[config.mk]
export PLATFORM = asap7
export DESIGN_NAME = base_fifo
export DESIGN_NICKNAME = d
export VERILOG_FILES = /design/src/rtl/base_pkg.sv /design/src/rtl/base_fifo_ptr.sv /design/src/rtl/base_fifo.sv
export SDC_FILE = /design/constraint.sdc
export NUM_CORES = 1
export LEC_CHECK = 0
export BUFFER_PORTS_ARGS = -buffer_cell BUFx2_ASAP7_75t_R
export CAP_MARGIN = 20
export CORE_MARGIN = 1
export CORE_UTILIZATION = 45
export CORNER = TC
export CTS_CLUSTER_SIZE = 14
export DETAILED_ROUTE_END_ITERATION = 8
export GPL_TIMING_DRIVEN = 0
export PLACE_DENSITY = 0.67
export SLEW_MARGIN = 20
export SYNTH_ARGS = -nofsm -noshare
export SYNTH_HDL_FRONTEND = slang
export SYNTH_SLANG_ARGS = --single-unit
[constraint.sdc]
# times in ps, capacitances in fF
create_clock -name clk -period 545 [get_ports clk]
set_input_delay 54.5 -clock clk [delete_from_list [all_inputs] [get_ports clk]]
set_output_delay 54.5 -clock clk [all_outputs]
set_load 3 [all_outputs]
[src/rtl/base_pkg.sv]
// Shared sizing helper for the base FIFO family.
package base_pkg;

    // Width of a pointer (occ=0) or of an occupancy counter (occ=1) for a given depth.
    function automatic int unsigned fifo_w(input int unsigned d, input bit occ);
        return occ ? $clog2(d + 1) : $clog2(d);
    endfunction

endpackage

[src/rtl/base_fifo_ptr.sv]
// Wrapping FIFO pointer; depth must be a power of two so the natural overflow wraps.
module base_fifo_ptr
    import base_pkg::*;
#(
    parameter int unsigned depth = 4
) (
    input  logic                         clk,
    input  logic                         reset,
    input  logic                         inc,
    output logic [fifo_w(depth, 1'b0)-1:0] ptr
);

    localparam int unsigned PW = fifo_w(depth, 1'b0);

    logic [PW-1:0] ptr_q;
    logic [PW-1:0] ptr_d;

    always_comb begin
        ptr_d = ptr_q;
        if (inc) ptr_d = ptr_q + PW'(1);
    end

    always_ff @(posedge clk or posedge reset) begin
        if (reset) ptr_q <= '0;
        else       ptr_q <= ptr_d;
    end

    assign ptr = ptr_q;

endmodule

[src/rtl/base_fifo.sv]
// Synchronous valid/ready FIFO with registered flags and occupancy count.
// Optional upstream protocol checker enabled by BASE_FIFO_PROTOCOL_CHECK_EN.
module base_fifo
    import base_pkg::*;
#(
    parameter int unsigned width = 1,
    parameter int unsigned depth = 4
) (
    input  logic                             clk,
    input  logic                             reset,
    input  logic                             i_v,
    output logic                             i_r,
    input  logic [0:width-1]                 i_d,
    output logic                             o_v,
    input  logic                             o_r,
    output logic [0:width-1]                 o_d,
    output logic [0:fifo_w(depth, 1'b1)-1]   o_cnt,
    output logic                             o_err
);

    localparam int unsigned PW = fifo_w(depth, 1'b0);
    localparam int unsigned CW = fifo_w(depth, 1'b1);

    logic [0:width-1] mem_q [depth];
    logic [PW-1:0]    wr_ptr;
    logic [PW-1:0]    rd_ptr;
    logic [CW-1:0]    cnt_q, cnt_d;
    logic             ready_q, ready_d;
    logic             valid_q, valid_d;
    logic             push, pop;

    assign push = i_v && ready_q;
    assign pop  = valid_q && o_r;

    base_fifo_ptr #(.depth(depth)) u_wr_ptr (
        .clk   (clk),
        .reset (reset),
        .inc   (push),
        .ptr   (wr_ptr)
    );

    base_fifo_ptr #(.depth(depth)) u_rd_ptr (
        .clk   (clk),
        .reset (reset),
        .inc   (pop),
        .ptr   (rd_ptr)
    );

    // Occupancy and flags are computed from the next count so they stay registered.
    always_comb begin
        cnt_d = cnt_q;
        unique case ({push, pop})
            2'b10:   cnt_d = cnt_q + CW'(1);
            2'b01:   cnt_d = cnt_q - CW'(1);
            default: cnt_d = cnt_q;
        endcase
        ready_d = (cnt_d != CW'(depth));
        valid_d = (cnt_d != CW'(0));
    end

    always_ff @(posedge clk or posedge reset) begin
        if (reset) begin
            cnt_q   <= '0;
            ready_q <= 1'b1;
            valid_q <= 1'b0;
        end else begin
            cnt_q   <= cnt_d;
            ready_q <= ready_d;
            valid_q <= valid_d;
        end
    end

    // Storage is intentionally not reset.
    always_ff @(posedge clk) begin
        if (push && !reset) mem_q[wr_ptr] <= i_d;
    end

    assign i_r   = ready_q;
    assign o_v   = valid_q;
    assign o_d   = mem_q[rd_ptr];
    assign o_cnt = cnt_q;

`ifdef BASE_FIFO_PROTOCOL_CHECK_EN
    logic             stall_q;
    logic [0:width-1] held_q;
    logic             err_q, err_d;
    logic             viol;

    // A stalled offer must stay valid with unchanged payload until accepted.
    assign viol  = stall_q && (!i_v || (i_d != held_q));
    assign err_d = err_q || viol;

    always_ff @(posedge clk or posedge reset) begin
        if (reset) begin
            stall_q <= 1'b0;
            held_q  <= '0;
            err_q   <= 1'b0;
        end else begin
            stall_q <= i_v && !ready_q;
            held_q  <= i_d;
            err_q   <= err_d;
        end
    end

    assign o_err = err_q;
`else
    assign o_err = 1'b0;
`endif

endmodule

# Word-level counts from Yosys, hierarchy flattened
# Memories as Yosys holds them, arrays and structs flattened.
# Cells that the tools add are included.
dict set report word_totals {
  reg_bits 9
  mem_bits_rw 4
  input_bits 5
  output_inout_bits 7
  elab_cells 21
  mem_count 1
}
dict set report op_classes {
  add_sub_neg 4
  eq_ne 3
  mux 3
  reduce_logical 5
}
# memory words word_bits read_ports rd_clocked_by_memory_dff write_ports line
set mem_list {}
lappend mem_list {mem_q 4 1 1 0 1 base_fifo.sv:24} ;# logic [0:width-1] mem_q [depth];
# operator n
set ops {}
lappend ops {{$pmux W3 S2} 1}
lappend ops {{$add A2 B1 Y2 const B} 2}
lappend ops {{$add A3 B1 Y3 const B} 1}
lappend ops {{$logic_and A1 B1 Y1} 3}
lappend ops {{$ne A3 B3 Y1 const B} 1}
lappend ops {{$reduce_bool A3 Y1} 1}
lappend ops {{$sub A3 B1 Y3 const B} 1}
lappend ops {{$eq A2 B1 Y1 const B} 1}
lappend ops {{$eq A2 B2 Y1 const B} 1}
lappend ops {{$mux W1} 2}
lappend ops {{$logic_not A1 Y1} 1}

# Logic depth before layout (Yosys ltp)
# Gate-level depths: netlist of run 1.
dict set report logic_depth {
  depth_word 4
  mapped_depth 5
  depth_no_buf 5
}

# Hierarchy
# From an unflattened synthesis of run 1, not the netlist that was laid out.
dict set report unflattened {
  hier_cells 81
  area_unflattened_um2 10.716
}
# mod n_inst cells_per_inst area_each_um2 seq_area_each_um2
set by_module_without_submodules {}
lappend by_module_without_submodules {base_fifo 1 63 7.800 3.062}
lappend by_module_without_submodules {base_fifo_ptr 2 9 1.458 0.758}

# Worst setup path after synthesis of run 1
# OpenSTA, ideal clock, no wires.
dict set report synth_timing {
  path_kind {register -> register}
  startpoint {register valid_q, in the netlist o_v}
  endpoint {register ready_q, in the netlist i_r}
  setup_ps 24.8
  t_arrival_ps 201.6
  t_required_ps 520.2
  slack_ps 318.7
  path_stages_with_launch 6
  path_buffers 0
  path_cell_list {DFFASRHQNx1 INVx4 OA211x2 AND2x4 OA211x2 AOI21x1}
}
dict set report synth_via {
  elab_chain_cells 4
}
# item line
set synth_rtl {}
lappend synth_rtl {{start, declared} base_fifo.sv:29} ;# logic valid_q, valid_d;
lappend synth_rtl {{start signal, assigned} base_fifo.sv:69} ;# valid_q <= valid_d;
lappend synth_rtl {{$logic_and A1 B1 Y1 (*)} base_fifo.sv:33} ;# assign pop = valid_q && o_r;
lappend synth_rtl {{$eq A2 B1 Y1 / $eq A2 B2 Y1 (equally long branches)} base_fifo.sv:52} ;# unique case ({push, pop})
lappend synth_rtl {{$pmux W3 S2 (*)} base_fifo.sv:52}
lappend synth_rtl {{$ne A3 B3 Y1 (*)} base_fifo.sv:57} ;# ready_d = (cnt_d != CW'(depth));
lappend synth_rtl {{via ready_d} base_fifo.sv:28} ;# logic ready_q, ready_d;
lappend synth_rtl {{end signal, assigned} base_fifo.sv:68} ;# ready_q <= ready_d;
lappend synth_rtl {{end, declared} base_fifo.sv:28}
# The timed path passes the listed nets; every way through them passes the cells marked *.
# A chain may end at the register's enable or synchronous reset.

# Final worst setup path of run 1
dict set report layout_timing {
  startpoint {register u_rd_ptr.ptr_q[0], in the netlist u_rd_ptr.ptr[0]}
  endpoint {output port o_d}
}
dict set report layout_via {
  elab_chain_cells 1
}
# item line
set layout_rtl {}
lappend layout_rtl {{start, declared} base_fifo_ptr.sv:15} ;# logic [PW-1:0] ptr_q;
lappend layout_rtl {{start signal, assigned} base_fifo_ptr.sv:25} ;# else ptr_q <= ptr_d;
lappend layout_rtl {{$mem_v2 Z4 W1} -}
lappend layout_rtl {{end, declared} base_fifo.sv:16} ;# output logic [0:width-1] o_d,
# No other way between the ends.

==> results of run 1 <==
-- path summary, 6_finish.rpt --
kind | endpoint | cells after the start | slack (ps)
max in group asynchronous | i_r$_DFF_PP1_ | 2 | 469
min in group clk | mem_q[1]$_DFFE_PP_ | 2 | 39
hold reg to reg | mem_q[3]$_DFFE_PP_ | 2 | 66
setup reg to reg | i_r$_DFF_PP1_ | 5 | 316
setup / recovery | o_d | 5 | 272
hold / removal | o_cnt[1]$_DFF_PP0_ | 2 | 29
-- layout by cell type, fill, tap and decap left out --
cell / netlist / layout
DFFASRHQNx1: 9 / 9
NAND2x1: 4 / 4
AOI21x1: 2 / 2
OA21x2: 4 / 4
AND3x1: 2 / 2
AND2x4: 1 / 1
INVx4: 1 / 1
AND5x1: 1 / 1
TIEHIx1: 1 / 9
INVx2: 2 / 2
AND2x2: 3 / 3
XNOR2x1: 2 / 2
INVx3: 1 / 1
DFFHQNx1: 4 / 4
NOR3x1: 1 / 1
OR4x1: 1 / 1
TIELOx1: 1 / 1
BUFx2: 2 / 16
OR3x1: 6 / 6
INVx1: 9 / 9
NOR2x1: 3 / 3
XNOR2x2: 3 / 3
OA211x2: 5 / 5
AO21x1: 4 / 4
OAI21x1: 1 / 1
-- cell type report --
type / count / area [um^2]
Multi-Input combinational cell: 43 / 4.622
Inverter: 13 / 0.6707
Fill cell: 123 / 9.098
Timing Repair Buffer: 10 / 0.7290
Tie cell: 10 / 0.4374
Clock buffer: 4 / 0.2916
Sequential cell: 13 / 4.578
Buffer: 2 / 0.1458
Tap cell: 34 / 0.9914
-- logic make-up after synthesis --
| kind of cell | count (synthesis) |
|---|---|
| flip-flops | 13 |
| buffers and inverters | 15 |
| AO/OA/AOI/OAI | 16 |
| XOR/XNOR | 5 |
| AND/OR/NAND/NOR | 22 |
| other | 2 |
-- flip-flops by register name (all words and copies together), names as in the netlist --
| signal | flops |
|---|---|
| o_v | 1 |
| mem_q | 4 |
| u_rd_ptr.ptr | 2 |
| i_r | 1 |
| u_wr_ptr.ptr | 2 |
| o_cnt | 3 |
-- power by group --
part           internal [mW]  total, mW  leakage (nW)  switching (mW)
Sequential            0.0523     0.0665          2.58          0.0142
Combinational         0.0421     0.0815          5.45          0.0394
Clock                0.00745     0.0163         0.273         0.00883
Total                  0.102      0.164          8.31          0.0624
-- stage by stage --
step	util [%]	worst slack [ps]	cell area [um^2]
after global routing	57.81	264.4	12.47
after CTS	57.81	269.7	12.47
after floorplan	-	318.7	10.45
after detailed placement	56.46	314.3	12.17
after global placement	56.46	312.8	12.17
final	57.81	271.9	12.47
-- metal layers --
layer	global-route usage, %	up-vias	routed length, um
M1	-	267	-
M2	9.469	340	53
M3	8.791	22	70
M4	2.235	10	12
M5	2.786	0	6
M6	0	0	0
M7	0	-	0
==> reports/qor.csv, run 1 <==
stage;metric;value;unit
status;status;finished, final reports clean;
clock_network;root_buffer;BUFx2;
yosys;async_flop_share;69.23;%
floorplan;row_count;17;
clock_network;cts_sinks;13;
critical_path;critPathMaxStageDelay;57;ps
cells_and_area;layout-drive-gt1-share;37.89;%
yosys;synth-seq-area-share;45.31;%
timing;max_freq;3662;MHz
yosys;synth_top_area_share;33.77;%
floorplan;core;21.56;um^2
drt;drt_pass1_iterations;2;
yosys;synth_fa_ha_area_share;0;%
critical_path;cp-start-kind;flip-flop;
yosys;synth-seq-cells;13;
global_routing;grt_pass1_vias;659;
power;power_leakage;8.309;nW
floorplan;fp.dieW;6.738;um
floorplan;initial_core_util;46.86;%
drt;drt_wl_total;143;um
critical_path;worst-path-buf-inv;2;
power;powerDensity;13180;mW/mm^2
critical_path;worst_ep_arrival_time;219;ps
global_routing;grt_usage;4.700;%
power;vdd_drop_max;3.747;mV
yosys;synth.avg_cell_area;0.1384;um^2
cells_and_area;syn_to_final_growth;23.38;%
yosys;synth_warnings;1;
critical_path;critPathLaunch;u_rd_ptr.ptr[0]$_DFFE_PP0P_;
clock_network;postCtsHoldBufs;0;
global_routing;grt_overflow;0;
place;place_hpwl;118.8;um
yosys;yosys.area_share.simple;20.78;%
drt;wl_per_cell;1.109;um
yosys;synth.area.top_cells;DFFASRHQNx1 34%, DFFHQNx1 12%, OA211x2 5.8%;
drt;antenna_left;0;
critical_path;cp-end-kind;output port;
place;dpl.cell_count;125;
critical_path;reg2reg_from;o_v$_DFF_PP0_;
clock_network;htreeDepth;1;
timing;skew;2.628;ps
place;gp_congestion;0.4833;
yosys;synthCells;73;
critical_path;cp_max_fo;6;
clock_network;clkTransAtPathRegs;23;ps
timing;setup_viol;0;
timing;hold_violations;0;
run;maxCapViolCount;0;
cells_and_area;final_cells;129;
timing;rsz0062_at_grt;false;
drt;drt_iter0_markers;4;
cells_and_area;fin_nets;101;
critical_path;slowest_stage;DFFASRHQNx1;
floorplan;pin_count;12;
place;io_buffers;10;
global_routing;grt_max_degree;11;
yosys;synth_compound_area_share;16.74;%
yosys;syn_area;10.10;um^2
timing;worst_slew_pin_slew;85.48;ps
yosys;synth_area_leader_cell;DFFASRHQNx1;
critical_path;critPathMostFrequentCell;BUFx2;
global_routing;grt_first_pass_wirelength;260;um
yosys;synth.distinct_cells;25;
cells_and_area;diodes;0;
timing;drv_slew;0;
clock_network;cts.repair.resized;0;
clock_network;cts_buffer_depth;2;
critical_path;worstPathCellList;BUFx2 > NAND2x1 > OA211x2 > AO21x1 > BUFx2;
yosys;synth_common_cells;9 x DFFASRHQNx1, 9 x INVx1, 6 x OR3x1;
timing;fin_crit_sh;50.10;%
timing;holdWs;29.15;ps
yosys;synth_ff_type;DFFASRHQNx1;
clock_network;cts_tree;built;
timing;layout_min_cycle_time;273.1;ps
floorplan;die_area;45.40;um^2
yosys;synth_xor_xnor_area_share;8.225;%
clock_network;clock_latency;41;ps
critical_path;worstPathRequired;491;ps
worst_hold_path;holdCritPathClass;input port to asynchronous set/reset pin;
power;finalPower;164.3;uW
drt;vias;639;
drt;drc;0;
floorplan;die_y;6.738;um
yosys;synth_comb_area_leader;simple AND/OR/NAND/NOR gates;
critical_path;crit_family;compound AO/OA/AOI/OAI gates;
clock_network;cts_setup_buffers;0;
critical_path;path_class;flip-flop to output port;
clock_network;cts_buffers;3;
drt;vias_per_cell;4.953;
timing;slew_headroom;73.29;%
timing;fin_tns_setup;0;ps
Note: power is estimated with default switching activity, not from simulation.
==> run 2, diff against run 1 <==
PLACE_DENSITY = 0.69   (was 0.67)
clock period = 220 ps   (was 545 ps; I/O delays follow)
==> run 2 against run 1 <==
The run now ends with setup timing unresolved. Core utilization is 3.7 points higher. Highest routed layer unchanged. Cell area increased by 6.4%. First-iteration DRC count grew 75%. Sequential share of layout area decreased by 2.2 points. Die area is the same. Register-to-register slack worse by 310 ps. Largest power group unchanged. Non-clock buffer count increased by 7. Hold slack worse by 22 ps. Sequential power increased by 150%. Wire length increased by 8.4%. Setup slack worse by 280 ps. Largest cell class unchanged.
==> reports/qor.csv, run 2 (same netlist as run 1, synthesis figures left out) <==
stage;metric;value;unit;change
floorplan;pin_count;12;;unchanged
worst_hold_path;hold_depth;2;;
timing;rsz0062_at_grt;true;;was false
critical_path;worst-r2r-setup-slack;3;ps;was 316 ps
timing;skew;3.017;ps;was 2.628 ps
drt;wl_per_cell;1.140;um;was 1.109 um
global_routing;grt_pass1_vias;682;;was 659
drt;drc;0;;unchanged
timing;fin_tns_setup;-11.49;ps;was 0 ps
run;maxCapViolCount;0;;unchanged
drt;drt_pass1_iterations;3;;was 2
cells_and_area;final_cell_mix;15 x BUFx2, 9 x INVx1, 9 x DFFASRHQNx1, 9 x TIEHIx1, 7 x BUFx3;;was 16 x BUFx2, 9 x INVx1, 9 x DFFASRHQNx1, 9 x TIEHIx1, 6 x OR3x1
power;vdd_drop_max;9.836;mV;was 3.747 mV
global_routing;grt_max_degree;11;;unchanged
cells_and_area;fin_util;61.53;%;was 57.81%
power;power_leakage;9.566;nW;was 8.309 nW
cells_and_area;final_common_cell;BUFx2;;unchanged
floorplan;die_y;6.738;um;unchanged
clock_network;clock_latency;41;ps;about the same
critical_path;cp_max_fo;5;;was 6
power;powerDensity;32830;mW/mm^2;was 13,180 mW/mm^2
critical_path;worst_ep_arrival_time;209;ps;was 219 ps
worst_hold_path;holdCritPathClass;input port to flip-flop;;was input port to asynchronous set/reset pin
place;gp_congestion;0.4742;;was 0.4833
timing;drv_slew;0;;unchanged
timing;setup_viol;1;;was 0
cells_and_area;layout-drive-gt1-share;43.14;%;was 37.89%
worst_hold_path;min_from;i_d;;
critical_path;reg2reg_from;i_r$_DFF_PP1_;;was o_v$_DFF_PP0_
place;place_hpwl;123;um;was 118.8 um
clock_network;cts_buffers;3;;unchanged
timing;holdWs;6.868;ps;was 29.15 ps
critical_path;cp-end-kind;output port;;unchanged
cells_and_area;largest_register_ffs;4;;unchanged
timing;slew_headroom;73.33;%;was 73.29%
floorplan;initial_core_util;46.86;%;unchanged
cells_and_area;diodes;0;;unchanged
clock_network;clkTransAtPathRegs;24;ps;was 23 ps
status;status;finished with violations;;was finished, final reports clean
cells_and_area;top_register;mem_q;;unchanged
timing;hold_violations;0;;unchanged
cells_and_area;fillers;115;;was 123
timing;layout_min_cycle_time;231.5;ps;
critical_path;cp-start-kind;flip-flop;;unchanged
global_routing;grt_first_pass_wirelength;266;um;was 260 um
floorplan;row_count;17;;unchanged
cells_and_area;syn_to_final_growth;31.31;%;was 23.38%
critical_path;path_class;flip-flop to output port;;unchanged
clock_network;root_buffer;BUFx2;;unchanged
clock_network;htreeDepth;1;;unchanged
timing;worst_slew_pin_slew;85.33;ps;was 85.48 ps
floorplan;core;21.56;um^2;unchanged
worst_hold_path;holdPathEnd;mem_q[2]$_DFFE_PP_;;
place;io_buffers;10;;unchanged
floorplan;die_area;45.40;um^2;unchanged
timing;fin_crit_sh;105.2;%;
clock_network;cts_tree;built;;unchanged
drt;vias_per_cell;4.904;;was 4.953
cells_and_area;fin_nets;108;;was 101
timing;fin_ws;-11.49;ps;was 271.9 ps
drt;drt_wl_total;155;um;was 143 um
status;violations;setup timing;;
critical_path;reg2reg_depth;5;;unchanged
clock_network;cts_sinks;13;;unchanged
floorplan;fp.dieW;6.738;um;unchanged
critical_path;worstPathRequired;198;ps;was 491 ps
global_routing;grt_overflow;0;;unchanged
clock_network;cts_buffer_depth;2;;unchanged
drt;vias;667;;was 639
drt;drt_iter0_markers;7;;was 4
critical_path;r2r_end;o_cnt[0]$_DFF_PP0_;;was i_r$_DFF_PP1_
global_routing;grt_usage;4.834;%;was 4.700%
timing;max_freq;4320;MHz;
drt;antenna_left;0;;unchanged
-- run 2: cell types whose count changed in the layout (fill, tap and decap cells not counted), sizes merged --
cell,change
BUF,+7
-- run 2: worst max-delay path by stage --
stage               slack, ps                         from            end
detailed placement        -11                o_v$_DFF_PP0_  i_r$_DFF_PP1_
global placement           -9                o_v$_DFF_PP0_  i_r$_DFF_PP1_
finish                    -11  u_rd_ptr.ptr[0]$_DFFE_PP0P_            o_d
floorplan                  -4                o_v$_DFF_PP0_  i_r$_DFF_PP1_
CTS                       -13  u_rd_ptr.ptr[0]$_DFFE_PP0P_            o_d
global route              -18  u_rd_ptr.ptr[0]$_DFFE_PP0P_            o_d
-- run 2: final cells by class --
| type | count | area [um^2] | share of cell area (%) |
|---|---|---|---|
| Buffer | 2 | 0.1604 | 1.209 |
| Clock buffer | 4 | 0.2916 | 2.198 |
| Inverter | 13 | 0.6707 | 5.055 |
| Multi-Input combinational cell | 43 | 4.739 | 35.71 |
| Sequential cell | 13 | 4.578 | 34.51 |
| Tap cell | 34 | 0.9914 | 7.473 |
| Tie cell | 10 | 0.4374 | 3.297 |
| Timing Repair Buffer | 17 | 1.400 | 10.55 |
-- run 2: per-layer routing --
layer | global-route usage [%] | wire length [um] | up-vias
M6 | 0 | 0 | 0
M2 | 9.372 | 61 | 348
M4 | 2.235 | 11 | 10
M1 | - | - | 281
M5 | 2.488 | 9 | 0
M7 | 0 | 0 | -
M3 | 9.670 | 73 | 28
-- run 2: stage by stage --
stage          area (um^2)  setup WS [ps]  total power [mW]  cells
2_1_floorplan        10.47         -4.114            0.3343     81
3_3_place_gp         12.19         -9.357            0.3682    125
3_5_place_dp         12.19         -10.81            0.3713    125
4_1_cts              12.76         -13.01            0.4223    132
5_1_grt              13.27         -18.34            0.4520    136
6_report             13.27         -11.49            0.4356    136
-- run 2: where the power goes --
group,internal (mW),switching [mW],leakage [nW],total (mW)
Combinational,0.126,0.106,6.71,0.231
Sequential,0.130,0.0339,2.58,0.163
Clock,0.0185,0.0222,0.273,0.0407
Total,0.274,0.162,9.57,0.436
-- run 2: worst max-delay path, stage by stage, from the launching register on --
cell	delay, ps
DFFASRHQNx1	58
BUFx3	24
NAND2x1	8
OA211x2	34
AO21x1	22
BUFx3	21
-- run 2: repair_timing --
action	in CTS	in global routing
hold buffers	1	0
resized for setup	2	1
pin swaps	0	2
setup buffers	2	4
endpoints found under the setup margin	4	5
hold endpoints to repair	8	0
==> run 3, diff against run 2 <==
CORE_UTILIZATION = 34   (was 45)
PLACE_DENSITY = not set   (was 0.69)
RECOVER_POWER = 25   (was not set)
==> run 3 against run 2 <==
The run still ends with setup timing unresolved. Clock-buffer cell count stayed put. Global-route usage is 1.3 points lower. Clock skew is 0.23 ps lower. Sequential power hardly changed. Power is 0.80% higher. Sequential cell count stayed put. Cell area is 2.4% higher. Largest cell class unchanged.
==> reports/qor.csv, run 3 (same netlist as run 1, synthesis figures left out) <==
stage;metric;value;unit;change
status;status;finished with violations;;unchanged
status;violations;setup timing;;unchanged
critical_path;reg2reg_from;i_r$_DFF_PP1_;;unchanged
cells_and_area;fillers;164;;was 115
clock_network;clock_latency;41;ps;about the same
timing;drv_slew;0;;unchanged
cells_and_area;largest_register_ffs;4;;unchanged
global_routing;grt_pass1_vias;635;;was 682
worst_hold_path;min_from;i_d;;unchanged
critical_path;path_class;flip-flop to output port;;unchanged
place;place_area;12.31;um^2;was 12.19 um^2
drt;drc;0;;unchanged
place;place_hpwl;117.5;um;was 123 um
worst_hold_path;hold_depth;2;;unchanged
run;maxCapViolCount;0;;unchanged
cells_and_area;top_register;mem_q;;unchanged
clock_network;cts_buffer_depth;2;;unchanged
timing;slew_headroom;73.21;%;was 73.33%
critical_path;cp-end-kind;output port;;unchanged
place;place_ws;-6.992;ps;was -10.81 ps
timing;fin_crit_sh;104.7;%;was 105.2%
timing;hold_violations;0;;unchanged
cells_and_area;fin_util;49.05;%;was 61.53%
cells_and_area;diodes;0;;unchanged
timing;worst_slew_pin_slew;85.71;ps;was 85.33 ps
timing;skew;2.790;ps;was 3.017 ps
critical_path;worst-r2r-setup-slack;-1;ps;was 3 ps
critical_path;cp_max_fo;5;;unchanged
drt;antenna_left;0;;unchanged
global_routing;grt_overflow;0;;unchanged
clock_network;htreeDepth;1;;unchanged
cells_and_area;syn_to_final_growth;34.49;%;was 31.31%
power;vdd_drop_max;12.41;mV;was 9.836 mV
floorplan;initial_core_util;36.47;%;was 46.86%
floorplan;row_count;19;;was 17
floorplan;die_y;7.451;um;was 6.738 um
drt;drt_iter0_markers;0;;was 7
global_routing;grt_max_degree;11;;unchanged
global_routing;grt_usage;3.495;%;was 4.834%
place;gp_congestion;0.4692;;was 0.4742
cells_and_area;final_cell_mix;15 x BUFx2, 11 x BUFx3, 9 x INVx1, 9 x DFFASRHQNx1, 9 x TIEHIx1;;was 15 x BUFx2, 9 x INVx1, 9 x DFFASRHQNx1, 9 x TIEHIx1, 7 x BUFx3
cells_and_area;fin_nets;111;;was 108
floorplan;core;27.70;um^2;was 21.56 um^2
global_routing;grt_first_pass_wirelength;258;um;was 266 um
place;io_buffers;10;;unchanged
clock_network;root_buffer;BUFx2;;unchanged
cells_and_area;final_cell_area;13.59;um^2;was 13.27 um^2
critical_path;cp-start-kind;flip-flop;;unchanged
timing;holdWs;6.102;ps;was 6.868 ps
critical_path;r2r_end;mem_q[2]$_DFFE_PP_;;was o_cnt[0]$_DFF_PP0_
worst_hold_path;holdCritPathClass;input port to flip-flop;;unchanged
floorplan;die_area;55.52;um^2;was 45.40 um^2
cells_and_area;final_common_cell;BUFx2;;unchanged
timing;layout_min_cycle_time;230.3;ps;was 231.5 ps
cells_and_area;layout-drive-gt1-share;44.76;%;was 43.14%
drt;vias;702;;was 667
drt;drt_pass1_iterations;1;;was 3
power;powerDensity;32310;mW/mm^2;was 32,830 mW/mm^2
clock_network;cts_buffers;3;;unchanged
drt;wl_per_cell;1.077;um;was 1.140 um
drt;vias_per_cell;4.909;;was 4.904
critical_path;reg2reg_depth;5;;unchanged
floorplan;pin_count;12;;unchanged
timing;fin_ws;-10.34;ps;was -11.49 ps
worst_hold_path;holdPathEnd;mem_q[2]$_DFFE_PP_;;unchanged
timing;rsz0062_at_grt;true;;unchanged
clock_network;cts_sinks;13;;unchanged
drt;drt_wl_total;154;um;was 155 um
clock_network;clkTransAtPathRegs;23;ps;was 24 ps
critical_path;worstPathRequired;198;ps;about the same
critical_path;worst_ep_arrival_time;208;ps;was 209 ps
power;power_leakage;9.948;nW;was 9.566 nW
timing;setup_viol;2;;was 1
clock_network;cts_tree;built;;unchanged
floorplan;fp.dieW;7.451;um;was 6.738 um
timing;max_freq;4341;MHz;was 4320 MHz
run 3: critical path, cell delays in order, from the launching register on:
cell and delay [ps]:
DFFASRHQNx1 57, BUFx3 24, NAND2x1 8, OA211x2 34
AO21x1 22, BUFx3 21
run 3: where the power goes:
part / total (mW) / leakage (nW) / internal [mW] / switching (mW)
Sequential: 0.163 / 2.58 / 0.130 / 0.0334
Combinational: 0.236 / 7.09 / 0.129 / 0.106
Clock: 0.0405 / 0.273 / 0.0184 / 0.0221
Total: 0.439 / 9.95 / 0.277 / 0.162
run 3: per-layer routing:
metal  wire length (um)  track usage (%)  vias to the layer above
M1                    -                -                      287
M2                   61            7.199                      377
M3                   77            6.633                       26
M4                    8            1.957                       12
M5                    7            1.404                        0
M6                    0                0                        0
M7                    0                0                        -
run 3: area by class of cell:
cell class / instances / area, um^2 / area share [%]
tap: 38 / 1.108 / 8.154
clock buffer: 4 / 0.2916 / 2.146
multi-input combinational: 43 / 4.739 / 34.87
inverter: 13 / 0.6707 / 4.936
buffer: 2 / 0.1604 / 1.180
timing repair buffer: 20 / 1.604 / 11.80
sequential: 13 / 4.578 / 33.69
tie: 10 / 0.4374 / 3.219
run 3: how the worst max path moves through the flow:
stage / startpoint / endpoint / slack [ps] / cells after the start
after floorplan: o_v$_DFF_PP0_ / i_r$_DFF_PP1_ / -4 / 5
final: u_rd_ptr.ptr[0]$_DFFE_PP0P_ / o_d / -10 / 5
after global placement: o_v$_DFF_PP0_ / i_r$_DFF_PP1_ / -8 / 5
after global routing: u_rd_ptr.ptr[0]$_DFFE_PP0P_ / o_d / -18 / 5
after CTS: u_rd_ptr.ptr[0]$_DFFE_PP0P_ / o_d / -12 / 5
after detailed placement: o_v$_DFF_PP0_ / i_r$_DFF_PP1_ / -7 / 5
run 3: what timing repair did:
action | 4_1_cts | 5_1_grt
resized for setup | 2 | 1
setup buffers | 2 | 7
endpoints found under the setup margin | 4 | 5
pin swaps | 0 | 5
endpoints found under the hold margin | 8 | 0
hold buffers | 1 | 0
run 3: per-stage QoR:
stage / instances / setup TNS (ps) / power, mW
2_1_floorplan: 81 / -9.583 / 0.3343
3_3_place_gp: 129 / -15.29 / 0.3692
3_5_place_dp: 129 / -15.25 / 0.3703
4_1_cts: 136 / -11.53 / 0.4205
5_1_grt: 143 / -31.37 / 0.4552
6_report: 143 / -11.45 / 0.4390
